===== src/rtl/pin_input_conditioner_if.sv =====
// Pin-level signal bundle between the pad ring and the core's pin_in port.
// Purely level-based, no valid/ready: every field is meaningful on every clk_cog cycle.
interface pin_input_conditioner_if #(
    parameter int WIDTH = 32
);
    logic [WIDTH-1:0] pin_raw;
    logic [WIDTH-1:0] pin_out;
    logic [WIDTH-1:0] pin_dir;
    logic             glitch_clr;
    logic [WIDTH-1:0] pin_in;
    logic [WIDTH-1:0] rise;
    logic [WIDTH-1:0] fall;
    logic [15:0]      glitch_count;

    modport master (
        output pin_raw, pin_out, pin_dir, glitch_clr,
        input  pin_in, rise, fall, glitch_count
    );

    modport slave (
        input  pin_raw, pin_out, pin_dir, glitch_clr,
        output pin_in, rise, fall, glitch_count
    );
endinterface


===== src/rtl/pin_input_conditioner.sv =====
// Synchronizes raw pad levels into clk_cog, optionally glitch-filters them, loops back
// driven pins, and produces edge strobes plus a saturating rejected-glitch counter.
module pin_input_conditioner #(
    parameter int               WIDTH       = 32,
    parameter int               SYNC_STAGES = 2,
    parameter int               FILTER_LEN  = 3,
    parameter logic [WIDTH-1:0] FILTER_MASK = '0
) (
    input logic                     clk_cog,
    input logic                     nres,
    pin_input_conditioner_if.slave  bus
);
    localparam int CW = $clog2(FILTER_LEN + 1);
    localparam logic [CW-1:0] CNT_LAST = CW'(FILTER_LEN - 1);

    logic [SYNC_STAGES-1:0][WIDTH-1:0] sync_q;
    logic [WIDTH-1:0]                  s;
    logic [WIDTH-1:0]                  filt_q;
    logic [WIDTH-1:0]                  filt_next;
    logic [WIDTH-1:0][CW-1:0]          cnt_q;
    logic [WIDTH-1:0][CW-1:0]          cnt_next;
    logic [WIDTH-1:0]                  reject;
    logic [WIDTH-1:0]                  rise_q;
    logic [WIDTH-1:0]                  fall_q;
    logic [15:0]                       glitch_cnt_q;

    assign s = sync_q[SYNC_STAGES-1];

    // A filtered pin only moves after FILTER_LEN consecutive disagreeing samples;
    // a disagreement run that ends early is a rejected glitch.
    always_comb begin
        filt_next = filt_q;
        cnt_next  = cnt_q;
        reject    = '0;
        for (int i = 0; i < WIDTH; i++) begin
            if (!FILTER_MASK[i]) begin
                filt_next[i] = s[i];
            end else if (s[i] != filt_q[i]) begin
                if (cnt_q[i] == CNT_LAST) begin
                    filt_next[i] = s[i];
                    cnt_next[i]  = '0;
                end else begin
                    cnt_next[i] = cnt_q[i] + CW'(1);
                end
            end else if (cnt_q[i] != '0) begin
                reject[i]   = 1'b1;
                cnt_next[i] = '0;
            end
        end
    end

    always_ff @(posedge clk_cog) begin
        if (!nres) begin
            sync_q <= '0;
            filt_q <= '0;
            cnt_q  <= '0;
            rise_q <= '0;
            fall_q <= '0;
        end else begin
            sync_q <= {sync_q[SYNC_STAGES-2:0], bus.pin_raw};
            filt_q <= filt_next;
            cnt_q  <= cnt_next;
            rise_q <= ~filt_q & filt_next & ~bus.pin_dir;
            fall_q <= filt_q & ~filt_next & ~bus.pin_dir;
        end
    end

    // One count per cycle regardless of how many pins reject; clear wins.
    always_ff @(posedge clk_cog) begin
        if (!nres || bus.glitch_clr) begin
            glitch_cnt_q <= '0;
        end else if (|reject && glitch_cnt_q != 16'hFFFF) begin
            glitch_cnt_q <= glitch_cnt_q + 16'd1;
        end
    end

    assign bus.pin_in       = (bus.pin_dir & bus.pin_out) | (~bus.pin_dir & filt_q);
    assign bus.rise         = rise_q;
    assign bus.fall         = fall_q;
    assign bus.glitch_count = glitch_cnt_q;
endmodule


===== src/flat_wrapper.sv =====
// flat-port wrapper written by rule: the top's interface ports become plain ports
module pin_input_conditioner_flat 
#(
    parameter int               WIDTH       = 32,
    parameter int               SYNC_STAGES = 2,
    parameter int               FILTER_LEN  = 3,
    parameter logic [WIDTH-1:0] FILTER_MASK = '0
)
  (clk_cog, nres, bus_pin_raw, bus_pin_out, bus_pin_dir, bus_glitch_clr, bus_pin_in, bus_rise, bus_fall, bus_glitch_count);
  pin_input_conditioner_if #(.WIDTH(WIDTH)) bus_i ();
  input logic clk_cog;
  input logic nres;
  input wire logic [$bits(bus_i.pin_raw)-1:0] bus_pin_raw;
  input wire logic [$bits(bus_i.pin_out)-1:0] bus_pin_out;
  input wire logic [$bits(bus_i.pin_dir)-1:0] bus_pin_dir;
  input wire logic [$bits(bus_i.glitch_clr)-1:0] bus_glitch_clr;
  output wire logic [$bits(bus_i.pin_in)-1:0] bus_pin_in;
  output wire logic [$bits(bus_i.rise)-1:0] bus_rise;
  output wire logic [$bits(bus_i.fall)-1:0] bus_fall;
  output wire logic [$bits(bus_i.glitch_count)-1:0] bus_glitch_count;
  assign bus_i.pin_raw = bus_pin_raw;
  assign bus_i.pin_out = bus_pin_out;
  assign bus_i.pin_dir = bus_pin_dir;
  assign bus_i.glitch_clr = bus_glitch_clr;
  assign bus_pin_in = bus_i.pin_in;
  assign bus_rise = bus_i.rise;
  assign bus_fall = bus_i.fall;
  assign bus_glitch_count = bus_i.glitch_count;
  pin_input_conditioner #(.WIDTH(WIDTH), .SYNC_STAGES(SYNC_STAGES), .FILTER_LEN(FILTER_LEN), .FILTER_MASK(FILTER_MASK)) u_core (.clk_cog(clk_cog), .nres(nres), .bus(bus_i));
endmodule

===== config.mk =====
export PLATFORM = ihp-sg13g2
export DESIGN_NAME = pin_input_conditioner_flat
export DESIGN_NICKNAME = d
export VERILOG_FILES = /design/src/rtl/pin_input_conditioner_if.sv /design/src/rtl/pin_input_conditioner.sv /design/src/flat_wrapper.sv
export SDC_FILE = /design/constraint.sdc
export NUM_CORES = 1
export LEC_CHECK = 0
export ABC_CLOCK_PERIOD_IN_PS = 800
export BUFFER_PORTS_ARGS = -buffer_cell sg13g2_buf_2
export CORE_MARGIN = 20
export CORE_UTILIZATION = 52
export CTS_BUF_LIST = sg13g2_buf_4 sg13g2_buf_8
export CTS_CLUSTER_DIAMETER = 30
export DETAILED_ROUTE_END_ITERATION = 10
export PLACE_DENSITY_LB_ADDON = 0.12
export SYNTH_ARGS = -nofsm -noshare
export SYNTH_HDL_FRONTEND = slang
export SYNTH_SLANG_ARGS = --single-unit

===== constraint.sdc =====
create_clock -name clk_cog -period 0.8 [get_ports clk_cog]
set_input_delay 0.04 -clock clk_cog [delete_from_list [all_inputs] [get_ports clk_cog]]
set_output_delay 0.04 -clock clk_cog [all_outputs]
set_load 0.01 [all_outputs]

===== ihp-sg13g2_excerpts/config.mk =====
# Some lines of ihp-sg13g2/config.mk
# A value set with ?= is a default, which the design's own settings replace.
export DONT_USE_CELLS += \
sg13g2_lgcp_1 \
sg13g2_sighold \
sg13g2_slgcp_1 \
sg13g2_dfrbp_2
export CORE_MARGIN ?= 17.5
export PLACE_DENSITY ?= 0.65
export MIN_ROUTING_LAYER    ?= Metal2
export MAX_ROUTING_LAYER    ?= Metal5

===== ihp-sg13g2_excerpts/tech.lef =====
# Some lines of ihp-sg13g2/lef/sg13g2_tech.lef
LAYER Metal2
  TYPE ROUTING ;
  DIRECTION VERTICAL ;
  PITCH 0.48 ;
  WIDTH 0.20 ;
END Metal2
LAYER Metal3
  TYPE ROUTING ;
  DIRECTION HORIZONTAL ;
  PITCH 0.42 ;
  WIDTH 0.20 ;
END Metal3
LAYER Metal4
  TYPE ROUTING ;
  DIRECTION VERTICAL ;
  PITCH 0.48 ;
  WIDTH 0.20 ;
END Metal4
LAYER Metal5
  TYPE ROUTING ;
  DIRECTION HORIZONTAL ;
  PITCH 0.42 ;
  WIDTH 0.20 ;
END Metal5
# Some lines of ihp-sg13g2/lef/sg13g2_stdcell.lef
SITE CoreSite
  CLASS CORE ;
  SIZE 0.48 BY 3.78 ;
END CoreSite

===== ihp-sg13g2_excerpts/setRC.tcl =====
# Some lines of ihp-sg13g2/setRC.tcl
# kohm/um and pF/um, for estimates until the routed wires are extracted.
set_layer_rc -layer Metal2 -resistance 2.53519E-03 -capacitance 1.69121E-04
set_layer_rc -layer Metal3 -resistance 1.54329E-03 -capacitance 1.82832E-04
set_layer_rc -layer Metal4 -resistance 6.31424E-04 -capacitance 1.66454E-04
set_layer_rc -layer Metal5 -resistance 6.84051E-04 -capacitance 8.57431E-05
set_wire_rc -signal -resistance 2.07259E-03 -capacitance 1.73072E-04
set_wire_rc -clock -resistance 2.48603E-03 -capacitance 1.44812E-04

===== ihp-sg13g2_excerpts/cells.lib =====
/* Parts of the Liberty data used for synthesis and timing (excerpt, values as in the source).
   Cells: for some kinds of gate, the type with the most total area after synthesis of the first
   run. Some cells of the worst setup path after synthesis of the first run are included. Delay
   tables are given for some arcs of that path. The other tables are samples, cut to their first
   index points. Other cells, attributes and tables are omitted. */
/* ihp-sg13g2/lib/sg13g2_stdcell_typ_1p20V_25C.lib */
library (sg13g2_stdcell_typ_1p20V_25C) {
  delay_model : table_lookup;
  capacitive_load_unit (1,pf);
  leakage_power_unit : "1pW";
  time_unit : "1ns";
  voltage_unit : "1V";
  nom_temperature : 25;
  nom_voltage : 1.2;
  operating_conditions (sg13g2_stdcell_typ_1p20V_25C) {
    process : 1;
    temperature : 25;
    voltage : 1.2;
  }
  power_lut_template (POWER_7x7ds1) {
    variable_1 : input_transition_time;
    variable_2 : total_output_net_capacitance;
  }
  lu_table_template (TIMING_DELAY_7x7ds1) {
    variable_1 : input_net_transition;
    variable_2 : total_output_net_capacitance;
  }
  power_lut_template (passive_POWER_7x1ds1) {
    variable_1 : input_transition_time;
  }
  cell (sg13g2_and2_1) {
    area : 9.072;
    cell_leakage_power : 137.61;
    pin (X) {
      direction : "output";
      function : "(A*B)";
      internal_power () {
        related_pin : "B";
        rise_power (POWER_7x7ds1) {
          index_1 ("0.0186, 0.0966");
          index_2 ("0.001, 0.0234, 0.039");
          values ( \
            "0.00794628, 0.00835555, 0.00835794", \
            "0.00769558, 0.00806195, 0.00815991" \
          );
        }
      }
    }
    pin (A) {
      direction : "input";
      capacitance : 0.00254256;
    }
    pin (B) {
      direction : "input";
      capacitance : 0.00253612;
    }
  }
  cell (sg13g2_dfrbpq_1) {
    area : 48.9888;
    cell_leakage_power : 510.516;
    pin (Q) {
      direction : "output";
      function : "IQ";
      timing () {
        related_pin : "CLK";
        timing_sense : non_unate;
        timing_type : rising_edge;
        cell_rise (TIMING_DELAY_7x7ds1) {
          index_1 ("0.0186, 0.0966, 0.174, 0.3294, 0.6408, 1.263, 2.5074");
          index_2 ("0.001, 0.0234, 0.039, 0.0648, 0.108, 0.18, 0.3");
          values ( \
            "0.156312, 0.221556, 0.264872, 0.336742, 0.456284, 0.655461, 0.98727", \
            "0.193883, 0.259702, 0.303134, 0.374646, 0.494267, 0.693571, 1.02603", \
            "0.219552, 0.28525, 0.328671, 0.400172, 0.519756, 0.718981, 1.05283", \
            "0.258003, 0.323679, 0.367198, 0.438686, 0.558207, 0.75734, 1.0894", \
            "0.313349, 0.378983, 0.422406, 0.494019, 0.613563, 0.812697, 1.14462", \
            "0.389671, 0.455303, 0.498808, 0.570266, 0.689911, 0.889149, 1.22102", \
            "0.492522, 0.55849, 0.601935, 0.673454, 0.793027, 0.992345, 1.32417" \
          );
        }
      }
    }
    pin (CLK) {
      direction : "input";
      capacitance : 0.00276968;
      internal_power () {
        rise_power (passive_POWER_7x1ds1) {
          index_1 ("0.0186, 0.0966, 0.174");
          values ( \
            "0.0110468, 0.0106605, 0.0106869" \
          );
        }
      }
    }
    pin (D) {
      direction : "input";
      capacitance : 0.00141962;
    }
    pin (RESET_B) {
      direction : "input";
      capacitance : 0.00508666;
    }
    ff (IQ,IQN) {
      clear : "RESET_B'";
      clocked_on : "CLK";
      next_state : "D";
    }
  }
  cell (sg13g2_inv_1) {
    area : 5.4432;
    pin (Y) {
      direction : "output";
      function : "!(A)";
      timing () {
        related_pin : "A";
        timing_sense : negative_unate;
        timing_type : combinational;
        cell_fall (TIMING_DELAY_7x7ds1) {
          index_1 ("0.0186, 0.0966, 0.174, 0.3294, 0.6408, 1.263, 2.5074");
          index_2 ("0.001, 0.0234, 0.039, 0.0648, 0.108, 0.18, 0.3");
          values ( \
            "0.0198838, 0.0721482, 0.106608, 0.163526, 0.258838, 0.417664, 0.68239", \
            "0.0396842, 0.11785, 0.155482, 0.21366, 0.309006, 0.467732, 0.732414", \
            "0.0504068, 0.151895, 0.196172, 0.259858, 0.357974, 0.517016, 0.781368", \
            "0.0639681, 0.20284, 0.259958, 0.33725, 0.447722, 0.613551, 0.87889", \
            "0.0825663, 0.278092, 0.355484, 0.457674, 0.59548, 0.788178, 1.07181", \
            "0.10692, 0.382434, 0.493138, 0.633677, 0.820791, 1.06594, 1.40599", \
            "0.138582, 0.518518, 0.678865, 0.883179, 1.1421, 1.4823, 1.92415" \
          );
        }
      }
    }
    pin (A) {
      direction : "input";
      capacitance : 0.00286745;
    }
  }
  cell (sg13g2_nand2_1) {
    area : 7.2576;
    cell_leakage_power : 81.2456;
    pin (Y) {
      direction : "output";
      function : "!(A*B)";
    }
    pin (A) {
      direction : "input";
      capacitance : 0.00288593;
    }
    pin (B) {
      direction : "input";
      capacitance : 0.00297812;
    }
  }
  cell (sg13g2_nor4_1) {
    area : 10.8864;
    cell_leakage_power : 99.7618;
    pin (Y) {
      direction : "output";
      function : "!(A+B+C+D)";
      timing () {
        related_pin : "B";
        timing_sense : negative_unate;
        timing_type : combinational;
        cell_rise (TIMING_DELAY_7x7ds1) {
          index_1 ("0.0186, 0.0966, 0.174, 0.3294, 0.6408, 1.263, 2.5074");
          index_2 ("0.001, 0.0234, 0.039, 0.0648, 0.108, 0.18, 0.3");
          values ( \
            "0.110973, 0.377816, 0.561058, 0.863887, 1.37066, 2.21586, 3.62286", \
            "0.136035, 0.404107, 0.587948, 0.891238, 1.39861, 2.24406, 3.65119", \
            "0.152795, 0.425111, 0.609337, 0.912966, 1.42021, 2.26533, 3.6744", \
            "0.176436, 0.465207, 0.650311, 0.954239, 1.46609, 2.30749, 3.71512", \
            "0.20601, 0.536736, 0.730395, 1.03846, 1.54689, 2.39279, 3.80151", \
            "0.242056, 0.649116, 0.865109, 1.19216, 1.71385, 2.56176, 3.97013", \
            "0.303205, 0.820733, 1.07775, 1.44935, 2.01475, 2.89457, 4.31428" \
          );
        }
      }
    }
    pin (A) {
      direction : "input";
      capacitance : 0.00298675;
    }
    pin (B) {
      direction : "input";
      capacitance : 0.003003;
    }
    pin (C) {
      direction : "input";
      capacitance : 0.00297233;
    }
    pin (D) {
      direction : "input";
      capacitance : 0.00283259;
    }
  }
  cell (sg13g2_o21ai_1) {
    area : 9.072;
    cell_leakage_power : 126.64;
    pin (Y) {
      direction : "output";
      function : "!((A1+A2)*B1)";
    }
    pin (A1) {
      direction : "input";
      capacitance : 0.00337155;
    }
    pin (A2) {
      direction : "input";
      capacitance : 0.0033406;
    }
    pin (B1) {
      direction : "input";
      capacitance : 0.00320963;
    }
  }
}

======== Use of the excerpt's cells after synthesis of the first run ========
cells by type
  library cell                   number  total area (sq um)
  dfrbpq_1                       160     7,838.2
  and2_1                         112     1,016.1
  o21ai_1                        32      290.3
  nor4_1                         23      250.4
  nand2_1                        32      232.2
  inv_1                          40      217.7
  types not in the excerpt (11)  90      959.8
  all cells                      489     10,804.8

======== Worst setup path after synthesis of the first run, arc by arc ========
Ideal clock, no wire load.
start of the path
  path type ............................... register to register
  launch clock arrival .................... 0.0000 ns
arc by arc
  library cell  pins      edges         input transition (ns)  fanout  load capacitance (pF)  cell delay (ns)  arrival at the output (ns)
  dfrbpq_1      CLK to Q  rise to rise  0.0000                 2       0.0059                 0.1617           0.1617
  inv_1         A to Y    rise to fall  0.0361                 2       0.0063                 0.0380           0.1997
  nor4_1        B to Y    fall to rise  0.0289                 1       0.0014                 0.1192           0.3189
at the end point
  arrival time ............................ 0.3189 ns
  data required time ...................... 0.6618 ns
  slack ................................... 0.3428 ns

==> results of run 1 <==
how the worst min path moves through the flow:
stage / endpoint / startpoint / cells past startpoint / slack (ps)
2_1_floorplan: u_core.bus.fall[27]$_SDFF_PN0_ / bus_pin_dir[27] / 1 / 100
3_3_place_gp: u_core.bus.fall[7]$_SDFF_PN0_ / bus_pin_dir[7] / 2 / 190
3_5_place_dp: u_core.bus.fall[5]$_SDFF_PN0_ / bus_pin_dir[5] / 2 / 190
4_1_cts: u_core.filt_next[6]$_SDFF_PN0_ / nres / 3 / 50
5_1_grt: u_core.filt_next[6]$_SDFF_PN0_ / nres / 3 / 50
6_report: u_core.filt_next[6]$_SDFF_PN0_ / nres / 3 / 50
layout make-up:
| type | instances | area (µm²) |
|---|---|---|
| sequential | 160 | 7880 |
| fill | 731 | 3980 |
| timing repair buffer | 304 | 3230 |
| multi-input combinational | 256 | 2260 |
| tie | 176 | 1280 |
| clock buffer | 49 | 1160 |
| inverter | 41 | 288 |
power groups by stage:
| stage | sequential, mW | combinational (mW) | clock, mW |
|---|---|---|---|
| final | 11.2 | 0.967 | 6.75 |
| after global routing | 11.2 | 1.07 | 7.20 |
| after CTS | 11.1 | 0.928 | 6.82 |
| after detailed placement | 11.2 | 0.727 | 0 |
| after global placement | 11.2 | 0.701 | 0 |
| after floorplan | 11.2 | 0.404 | 0 |
what timing repair did:
item / in CTS / in global routing
hold buffers: 64 / 0
setup buffers: 2 / 21
gates resized for setup: 3 / 49
endpoints found under the hold margin: 96 / 0
pin swaps: 6 / 28
setup endpoints to repair: 7 / 31
metrics by stage:
step	utilization (%)	setup slack, ps
after floorplan	-	343
after global placement	67.9	87.8
after detailed placement	67.9	47.2
after CTS	79.0	5.10
after global routing	80.2	-47.2
final	80.2	-4.88
registers in the layout (all words and copies together) (netlist names):
name and cells:
u_core.bus.fall 32, u_core.bus.rise 32, u_core.filt_next 32, u_core.filt_q 32, u_core.sync_q 32
cell usage after synthesis:
master      n
nor2_1     32
o21ai_1    32
tiehi       1
inv_1      40
nor4_2      1
nand2b_1    8
buf_8       9
nor3_1     16
inv_4       1
nand2_1    32
buf_16      2
buf_4       3
buf_1      16
dfrbpq_1  160
nor4_1     23
tielo       1
and2_1    112
metal layers:
metal | track usage, % | up-vias | wire length (µm)
Metal1 | - | 2493 | -
Metal2 | 23.0 | 1895 | 13200
Metal3 | 12.2 | 54 | 8510
Metal4 | 0.469 | 0 | 411
Metal5 | 0 | - | 0
kinds of logic (layout without fill, tap and decap cells):
| kind of cell | count (synthesis) | count (layout) | synth area share (%) |
|---|---|---|---|
| AOI/OAI and AO/OA | 32 | 32 | 2.69 |
| other | 2 | 176 | 0.134 |
| and+or+nand+nor | 224 | 224 | 18.2 |
| buffers and inverters | 71 | 394 | 6.40 |
| DFF | 160 | 160 | 72.5 |
critical path: stages:
cell and delay [ps]:
dlygate4sd3_1 380, buf_2 110, o21ai_1 120, buf_2 120
==> impl_metrics.tcl, run 1 <==
set metrics [dict create \
    io_buffers 193 \
    antennaDiodeCount 0 \
    worstSkewPairLatency_ps 300 \
    worst_pin_slew_ps 170 \
    start_util_pct 53.8 \
    crit_end "bus_pin_in[15]" \
    internal_power_mw 16.1 \
    drcViolationCount 0 \
    synth_top_area_share_pct 72.5 \
    critical_path.max_fanout 4 \
    synth_cell_types 17 \
    grt_pass1_vias 4620 \
    r2r_cells 4 \
    cts_buffer_depth 3 \
    final_cells 986 \
    drt_iter0_markers 177 \
    swShare_pct 14.7 \
    wl_mm 22.2 \
    drive_gt1_share_pct 30.8 \
    root_buffer "buf_8" \
    die_area_um2 33900 \
    tns_ps -4.88 \
    slew_headroom_pct 93.2 \
    status "finished, violations left" \
    final_common_cell "buf_2" \
    r2r_slack_ps 190 \
    most-common-layout-cells "buf_2 (197), tiehi (160), dfrbpq_1 (139)" \
    leakagePower_nw 391 \
    seq_power_share_pct 59.1 \
    syn_inst 489 \
    finalWeightedCongestion 0.581 \
    crit_start "bus_pin_dir[15]" \
    worstReg2RegStart "u_core.filt_q[7]$_SDFF_PN0_" \
    die_h_um 184 \
    finalHoldViolations 0 \
    track_usage_pct 8.56 \
    path_clk_slew_ps 30 \
    finalCritPeriodShare_pct 101 \
    final_cell_area_um2 16100 \
    vias_per_cell 4.51 \
    rows 37 \
    hp-class "primary input to register" \
    critPathKind "primary input to output pin" \
    yosys.area.top_type "dfrbpq_1" \
    syn_to_final_growth_pct 49.0 \
    gr-total-overflow 0 \
    drtAntennaViolNets 0 \
    pwr-share-comb_pct 5.1 \
    cts_tree "done" \
    drv_fanout 1 \
    grt_pass1_wl_mm 32.5 \
    ys_seq_area_share_pct 72.5 \
    p_switching_mw 2.78 \
    rsz0062_at_grt "true" \
    grt_max_degree 17 \
    synth.area.top_cells "dfrbpq_1 (73%), and2_1 (9.4%), o21ai_1 (2.7%)" \
    dpl.cell_count 851 \
    violations "max-fanout violations, negative setup slack" \
    power_mw 18.9 \
    fin_skew_ps 4.94 \
    finalCriticalPeriod_ps 805 \
    critPathArrivalTime_ps 760 \
    powerDensity_nw_per_um2 1170 \
    first_pass_iters 4 \
    cts.sinks 160 \
    r2r_end "u_core.bus.rise[7]$_SDFF_PN0_" \
    maxCapViolCount 0 \
    critPathLaunchType "primary input" \
    n_tap_cell 0 \
    cts_buffers 49 \
    setup_violations 1 \
    netlist_area_um2 10800 \
    max_freq_mhz 1240 \
    core_um2 20100 \
    antenna_found_initial 0 \
    dieWidth_um 184 \
    hpwl_mm 16.0 \
    yosys_warnings 1 \
    num_vias 4442 \
    routedWlPerCell_um 22.5 \
    p_clk_share_pct 35.8 \
    ys_seq_elements 160 \
    irDropWorstVdd_mv 17.5 \
    fin_ws_ps -4.88 \
    timing.hold.ws_ps 50.7 \
    required_ps 760 \
    cts_max_level 5 \
    endpoint_kind "output pin" \
    final_nets 1087 \
    pin_count 211 \
    synth_area_per_cell_um2 22.1 \
    placed_area_um2 13600 \
    timing.final.max_slew_violations 0 \
]
Note: power is estimated with default switching activity, not from simulation.
==> run 2, diff against run 1 <==
--- a/config.mk
+++ b/config.mk
@@ -5,10 +5,11 @@
 export SDC_FILE = /design/constraint.sdc
 export NUM_CORES = 1
 export LEC_CHECK = 0
+export ABC_AREA = 1
 export ABC_CLOCK_PERIOD_IN_PS = 800
 export BUFFER_PORTS_ARGS = -buffer_cell sg13g2_buf_2
 export CORE_MARGIN = 20
-export CORE_UTILIZATION = 52
+export CORE_UTILIZATION = 53
 export CTS_BUF_LIST = sg13g2_buf_4 sg13g2_buf_8
 export CTS_CLUSTER_DIAMETER = 30
 export DETAILED_ROUTE_END_ITERATION = 10
==> run 2 against run 1 <==
  * The run ends with max-fanout violations unresolved
  * Highest routed layer unchanged
  * Largest cell class unchanged
  * Count of clock-buffer cells in the layout stayed put
  * Die area is 9.7% higher
  * Clock power hardly changed
  * Combinational power is 11% higher
  * Clock skew is 0.82 ps higher
  * Sequential power hardly changed
  * Fmax is 3.9% higher
  * Critical path type unchanged
  * Hold slack better by 13 ps
  * Setup slack better by 30 ps
  * Power is 0.67% higher
==> impl_metrics.tcl, run 2 <==
set metrics [dict create \
    synth-simple-area-share_pct 23.3 \
    cts_tree "done" \
    pwr-share-comb_pct 5.6 \
    rows 39 \
    yosys.area.top_type "dfrbpq_1" \
    slew_headroom_pct 91.4 \
    wl_mm 21.6 \
    finalHoldViolations 0 \
    endpoint_kind "output pin" \
    violations "max-fanout violations" \
    finalCritPeriodShare_pct 96.8 \
    netlist_area_um2 12400 \
    first_pass_iters 4 \
    syn_to_final_growth_pct 41.1 \
    maxCapViolCount 0 \
    drtAntennaViolNets 0 \
    grt_pass1_vias 5063 \
    critPathArrivalTime_ps 730 \
    cts_setup_buffers 0 \
    timing.final.max_slew_violations 0 \
    cts_max_level 5 \
    synth_compound_area_share_pct 0 \
    final_common_cell "nand2_1" \
    hp-class "primary input to register" \
    placed_area_um2 15200 \
    critPathLaunchType "primary input" \
    ys.flop_type "dfrbpq_1" \
    ys_seq_area_share_pct 63.3 \
    max_freq_mhz 1290 \
    antenna_found_initial 0 \
    track_usage_pct 7.97 \
    synthMuxAreaShare_pct 0 \
    status "finished, violations left" \
    crit_buf_inv 4 \
    slowest_delay_ps 360 \
    grt_max_degree 17 \
    antennaDiodeCount 0 \
    gr-total-overflow 0 \
    synth_cell_types 11 \
    netlist_top_cells_count "nand2_1 (232), inv_1 (192), dfrbpq_1 (160)" \
    irDropWorstVdd_mv 32.1 \
    timing.hold.ws_ps 63.3 \
    powerDensity_nw_per_um2 1090 \
    leakagePower_nw 446 \
    io_buffers 193 \
    most-common-layout-cells "nand2_1 (219), buf_2 (194), inv_1 (179)" \
    yosys_warnings 1 \
    place_ws_ps -94.9 \
    swShare_pct 15.2 \
    syn_inst 736 \
    path_clk_slew_ps 30 \
    core_um2 22500 \
    pin_count 211 \
    cpMaxStageDelayCell "dlygate4sd3_1" \
    dieWidth_um 193 \
    seq_power_share_pct 58.7 \
    internal_power_mw 16.1 \
    final_cell_area_um2 17500 \
    worst_pin_slew_ps 216 \
    fin_skew_ps 5.76 \
    die_area_um2 37200 \
    synth_top_area_share_pct 63.3 \
    critical_path.max_fanout 3 \
    start_util_pct 55.0 \
    cts_buffers 49 \
    p_switching_mw 2.89 \
    setup_violations 0 \
    synth.area.top_cells "dfrbpq_1 (63%), nand2_1 (14%), inv_1 (8.4%)" \
    vias_per_cell 4.03 \
    critPathKind "primary input to output pin" \
    drv_fanout 1 \
    synth_comb_area_leader "simple AND/OR/NAND/NOR gates" \
    fin_ws_ps 25.4 \
    p_clk_share_pct 35.7 \
    grt_pass1_wl_mm 33.4 \
    crit_family "buffers and inverters" \
    finalCriticalPeriod_ps 775 \
    yosysMostFrequentCell "nand2_1" \
    worstSkewPairLatency_ps 300 \
    finalWeightedCongestion 0.558 \
    n_tap_cell 0 \
    synth_area_per_cell_um2 16.8 \
    cpMostUsedCell "buf_2" \
    root_buffer "buf_8" \
    drt_iter0_markers 140 \
    hpwl_mm 16.1 \
    final_nets 1318 \
    required_ps 760 \
    routedWlPerCell_um 17.8 \
    drive_gt1_share_pct 31.1 \
    cts.sinks 160 \
    die_h_um 193 \
    tns_ps 0 \
    crit_path_cell_trace "dlygate4sd3_1 > buf_2 > inv_2 > nand2_2 > nand2_1 > buf_2" \
    synth-xor-area-share_pct 0 \
    drcViolationCount 0 \
    num_vias 4910 \
    cts_buffer_depth 3 \
    power_mw 19.0 \
    ys_seq_elements 160 \
]
run 2: layout make-up:
class	instances	area, µm²
fillers	931	5040
flip-flops and latches	160	7850
multi-input cells	352	2930
inverters	192	1070
repair buffers	288	3180
tie cells	176	1280
clock buffers	49	1160
run 2: tightest hold or removal path, stage by stage:
cell and delay (ps):
buf_2 120, buf_8 110, nand2_1 30, inv_1 30
run 2: timing repair:
action                                 CTS  global route
setup endpoints to repair                0            19
hold buffers                            65             0
endpoints found under the hold margin   97             0
resized for setup                        0            32
run 2: path summary, 6_finish.rpt:
check                                  start                        endpoint  slack [ps]  cells after the start
max                          bus_pin_dir[23]                  bus_pin_in[23]          30                      6
min                                     nres    u_core.sync_q[18]$_SDFF_PN0_          60                      4
max reg2reg  u_core.filt_next[21]$_SDFF_PN0_  u_core.bus.fall[21]$_SDFF_PN0_         300                      3
min reg2reg      u_core.sync_q[0]$_SDFF_PN0_  u_core.filt_next[0]$_SDFF_PN0_         250                      2
run 2: routing by layer:
| layer | GRT usage, % | routed length (µm) |
|---|---|---|
| Metal4 | 0 | 108 |
| Metal3 | 11.6 | 8590 |
| Metal5 | 0 | 0 |
| Metal2 | 21.4 | 12900 |
run 2: stage by stage:
step           util, %  std cells
5_1_grt           77.6       1217
3_3_place_gp      67.4       1102
2_1_floorplan        -        910
3_5_place_dp      67.4       1103
4_1_cts           77.3       1217
6_report          77.6       1217
run 2: logic make-up after synthesis:
kind of cell           after synthesis
buffers and inverters              222
other                                2
flip-flops                         160
AND/OR/NAND/NOR                    352
run 2: power by group through the flow:
| stage | clock (mW) | combinational, mW | sequential (mW) |
|---|---|---|---|
| 6_report | 6.77 | 1.07 | 11.2 |
| 5_1_grt | 7.25 | 1.19 | 11.2 |
| 4_1_cts | 6.90 | 1.03 | 11.1 |
| 3_5_place_dp | 0 | 0.829 | 11.2 |
| 3_3_place_gp | 0 | 0.810 | 11.2 |
| 2_1_floorplan | 0 | 0.541 | 11.2 |
==> run 3, diff against run 2 <==
--- a/config.mk
+++ b/config.mk
@@ -8,8 +8,10 @@
 export ABC_AREA = 1
 export ABC_CLOCK_PERIOD_IN_PS = 800
 export BUFFER_PORTS_ARGS = -buffer_cell sg13g2_buf_2
+export CELL_PAD_IN_SITES_DETAIL_PLACEMENT = 0
+export CELL_PAD_IN_SITES_GLOBAL_PLACEMENT = 1
 export CORE_MARGIN = 20
-export CORE_UTILIZATION = 53
+export CORE_UTILIZATION = 42
 export CTS_BUF_LIST = sg13g2_buf_4 sg13g2_buf_8
 export CTS_CLUSTER_DIAMETER = 30
 export DETAILED_ROUTE_END_ITERATION = 10
==> run 3 against run 2 <==
  * The flow still finishes with violations (max-fanout violations)
  * Critical path type unchanged
  * Clock skew down 2.4 ps
  * Register-to-register slack better by 40 ps
  * First-iteration DRC count fell by 14%
==> impl_metrics.tcl, run 3 (same netlist as run 2, synthesis figures left out) <==
set metrics [dict create \
    rows 44 \
    critical_path.max_fanout 3 \
    drtAntennaViolNets 0 \
    most-common-layout-cells "nand2_1 (223), buf_2 (199), inv_1 (181)" \
    cts_tree "done" \
    root_buffer "buf_8" \
    final_nets 1315 \
    powerDensity_nw_per_um2 1090 \
    max_freq_mhz 1310 \
    power_mw 18.9 \
    irDropWorstVdd_mv 26.3 \
    antennaDiodeCount 0 \
    cts.sinks 160 \
    internal_power_mw 16.1 \
    metal2_length_mm 12.1 \
    maxCapViolCount 0 \
    seq_power_share_pct 59.0 \
    n_tap_cell 0 \
    cts_max_level 5 \
    fin_skew_ps 3.36 \
    p_switching_mw 2.81 \
    grt_pass1_vias 5065 \
    hp-class "primary input to register" \
    finalCritPeriodShare_pct 95.6 \
    routedWlPerCell_um 17.1 \
    metal3RoutedLength_mm 8.55 \
    required_ps 760 \
    leakagePower_nw 798 \
    violations "max-fanout violations" \
    finalHoldViolations 0 \
    cts_buffer_depth 3 \
    wl_metal4_um 103 \
    wl_mm 20.7 \
    grt_pass1_wl_mm 31.6 \
    die_h_um 212 \
    first_pass_iters 4 \
    num_vias 4887 \
    endpoint_kind "output pin" \
    dieWidth_um 212 \
    worstSkewPairLatency_ps 300 \
    fin_util_pct 61.0 \
    drcViolationCount 0 \
    hpwl_mm 15.9 \
    io_buffers 193 \
    place_ws_ps -115 \
    p_clk_share_pct 35.5 \
    pwr-share-comb_pct 5.5 \
    setup_violations 0 \
    critPathArrivalTime_ps 720 \
    grt_max_degree 17 \
    worst_pin_slew_ps 234 \
    start_util_pct 43.4 \
    drt_iter0_markers 120 \
    syn_to_final_growth_pct 40.4 \
    critPathLaunchType "primary input" \
    core_um2 28500 \
    track_usage_pct 6.21 \
    vias_per_cell 4.03 \
    timing.final.max_slew_violations 0 \
    slew_headroom_pct 90.7 \
    fillCellCount 1531 \
    pin_count 211 \
    fin_ws_ps 35.1 \
    path_clk_slew_ps 20 \
    cts_buffers 49 \
    drive_gt1_share_pct 31.1 \
    antenna_found_initial 0 \
    status "finished, violations left" \
    gr-total-overflow 0 \
    swShare_pct 14.9 \
    final_common_cell "nand2_1" \
    critPathKind "primary input to output pin" \
    finalCriticalPeriod_ps 765 \
    die_area_um2 44800 \
    drv_fanout 1 \
    finalWeightedCongestion 0.568 \
    tns_ps 0 \
]
[run 3: critical path, stage by stage]
cell	delay (ps)
dlygate4sd3_1	360
buf_2	80
inv_1	60
nand2_1	60
nand2_1	40
buf_2	80
[run 3: power groups by stage]
stage / sequential (mW) / combinational [mW] / clock [mW]
global placement: 11.2 / 0.810 / 0
global route: 11.2 / 1.16 / 7.26
finish: 11.2 / 1.04 / 6.71
detailed placement: 11.2 / 0.819 / 0
CTS: 11.1 / 1.02 / 6.90
floorplan: 11.2 / 0.541 / 0
[run 3: per-layer routing]
metal   global-route usage, %  share of wire, %  vias to the layer above
Metal5                      0                 0                        -
Metal1                      -                 -                     2945
Metal3                   9.50                41                       16
Metal4                      0              0.50                        0
Metal2                   16.1                58                     1926
[run 3: area by class of cell]
type	instances	area, µm²	share of cell area (%)
inverters	192	1070	6.12
tie cells	176	1280	7.35
clock buffers	49	1160	6.65
multi-input cells	352	2920	16.8
flip-flops and latches	160	7860	45.2
repair buffers	285	3120	17.9
[run 3: worst paths after layout]
| path | from | end | slack, ps | cells after the start |
|---|---|---|---|---|
| worst min register to register | u_core.sync_q[18]$_SDFF_PN0_ | u_core.filt_next[18]$_SDFF_PN0_ | 250 | 2 |
| worst max register to register | u_core.filt_q[23]$_SDFF_PN0_ | u_core.bus.rise[23]$_SDFF_PN0_ | 340 | 3 |
| worst max-delay path | bus_pin_dir[23] | bus_pin_in[23] | 40 | 6 |
| worst min-delay path | nres | u_core.sync_q[1]$_SDFF_PN0_ | 70 | 4 |
[run 3: repair_timing]
item,in CTS,in global routing
setup endpoints to repair,1,19
resized for setup,1,30
setup buffers,0,0
pin swaps,0,0
hold buffers,65,0
hold endpoints to repair,96,0
[run 3: per-stage QoR]
step / instance area, µm² / hold WS (ps) / cells
after detailed placement: 15100 / 188 / 1100
after global routing: 17400 / 72.7 / 1214
after CTS: 17300 / 70.8 / 1214
after floorplan: 13600 / 123 / 910
after global placement: 15100 / 188 / 1099
final: 17400 / 71.7 / 1214
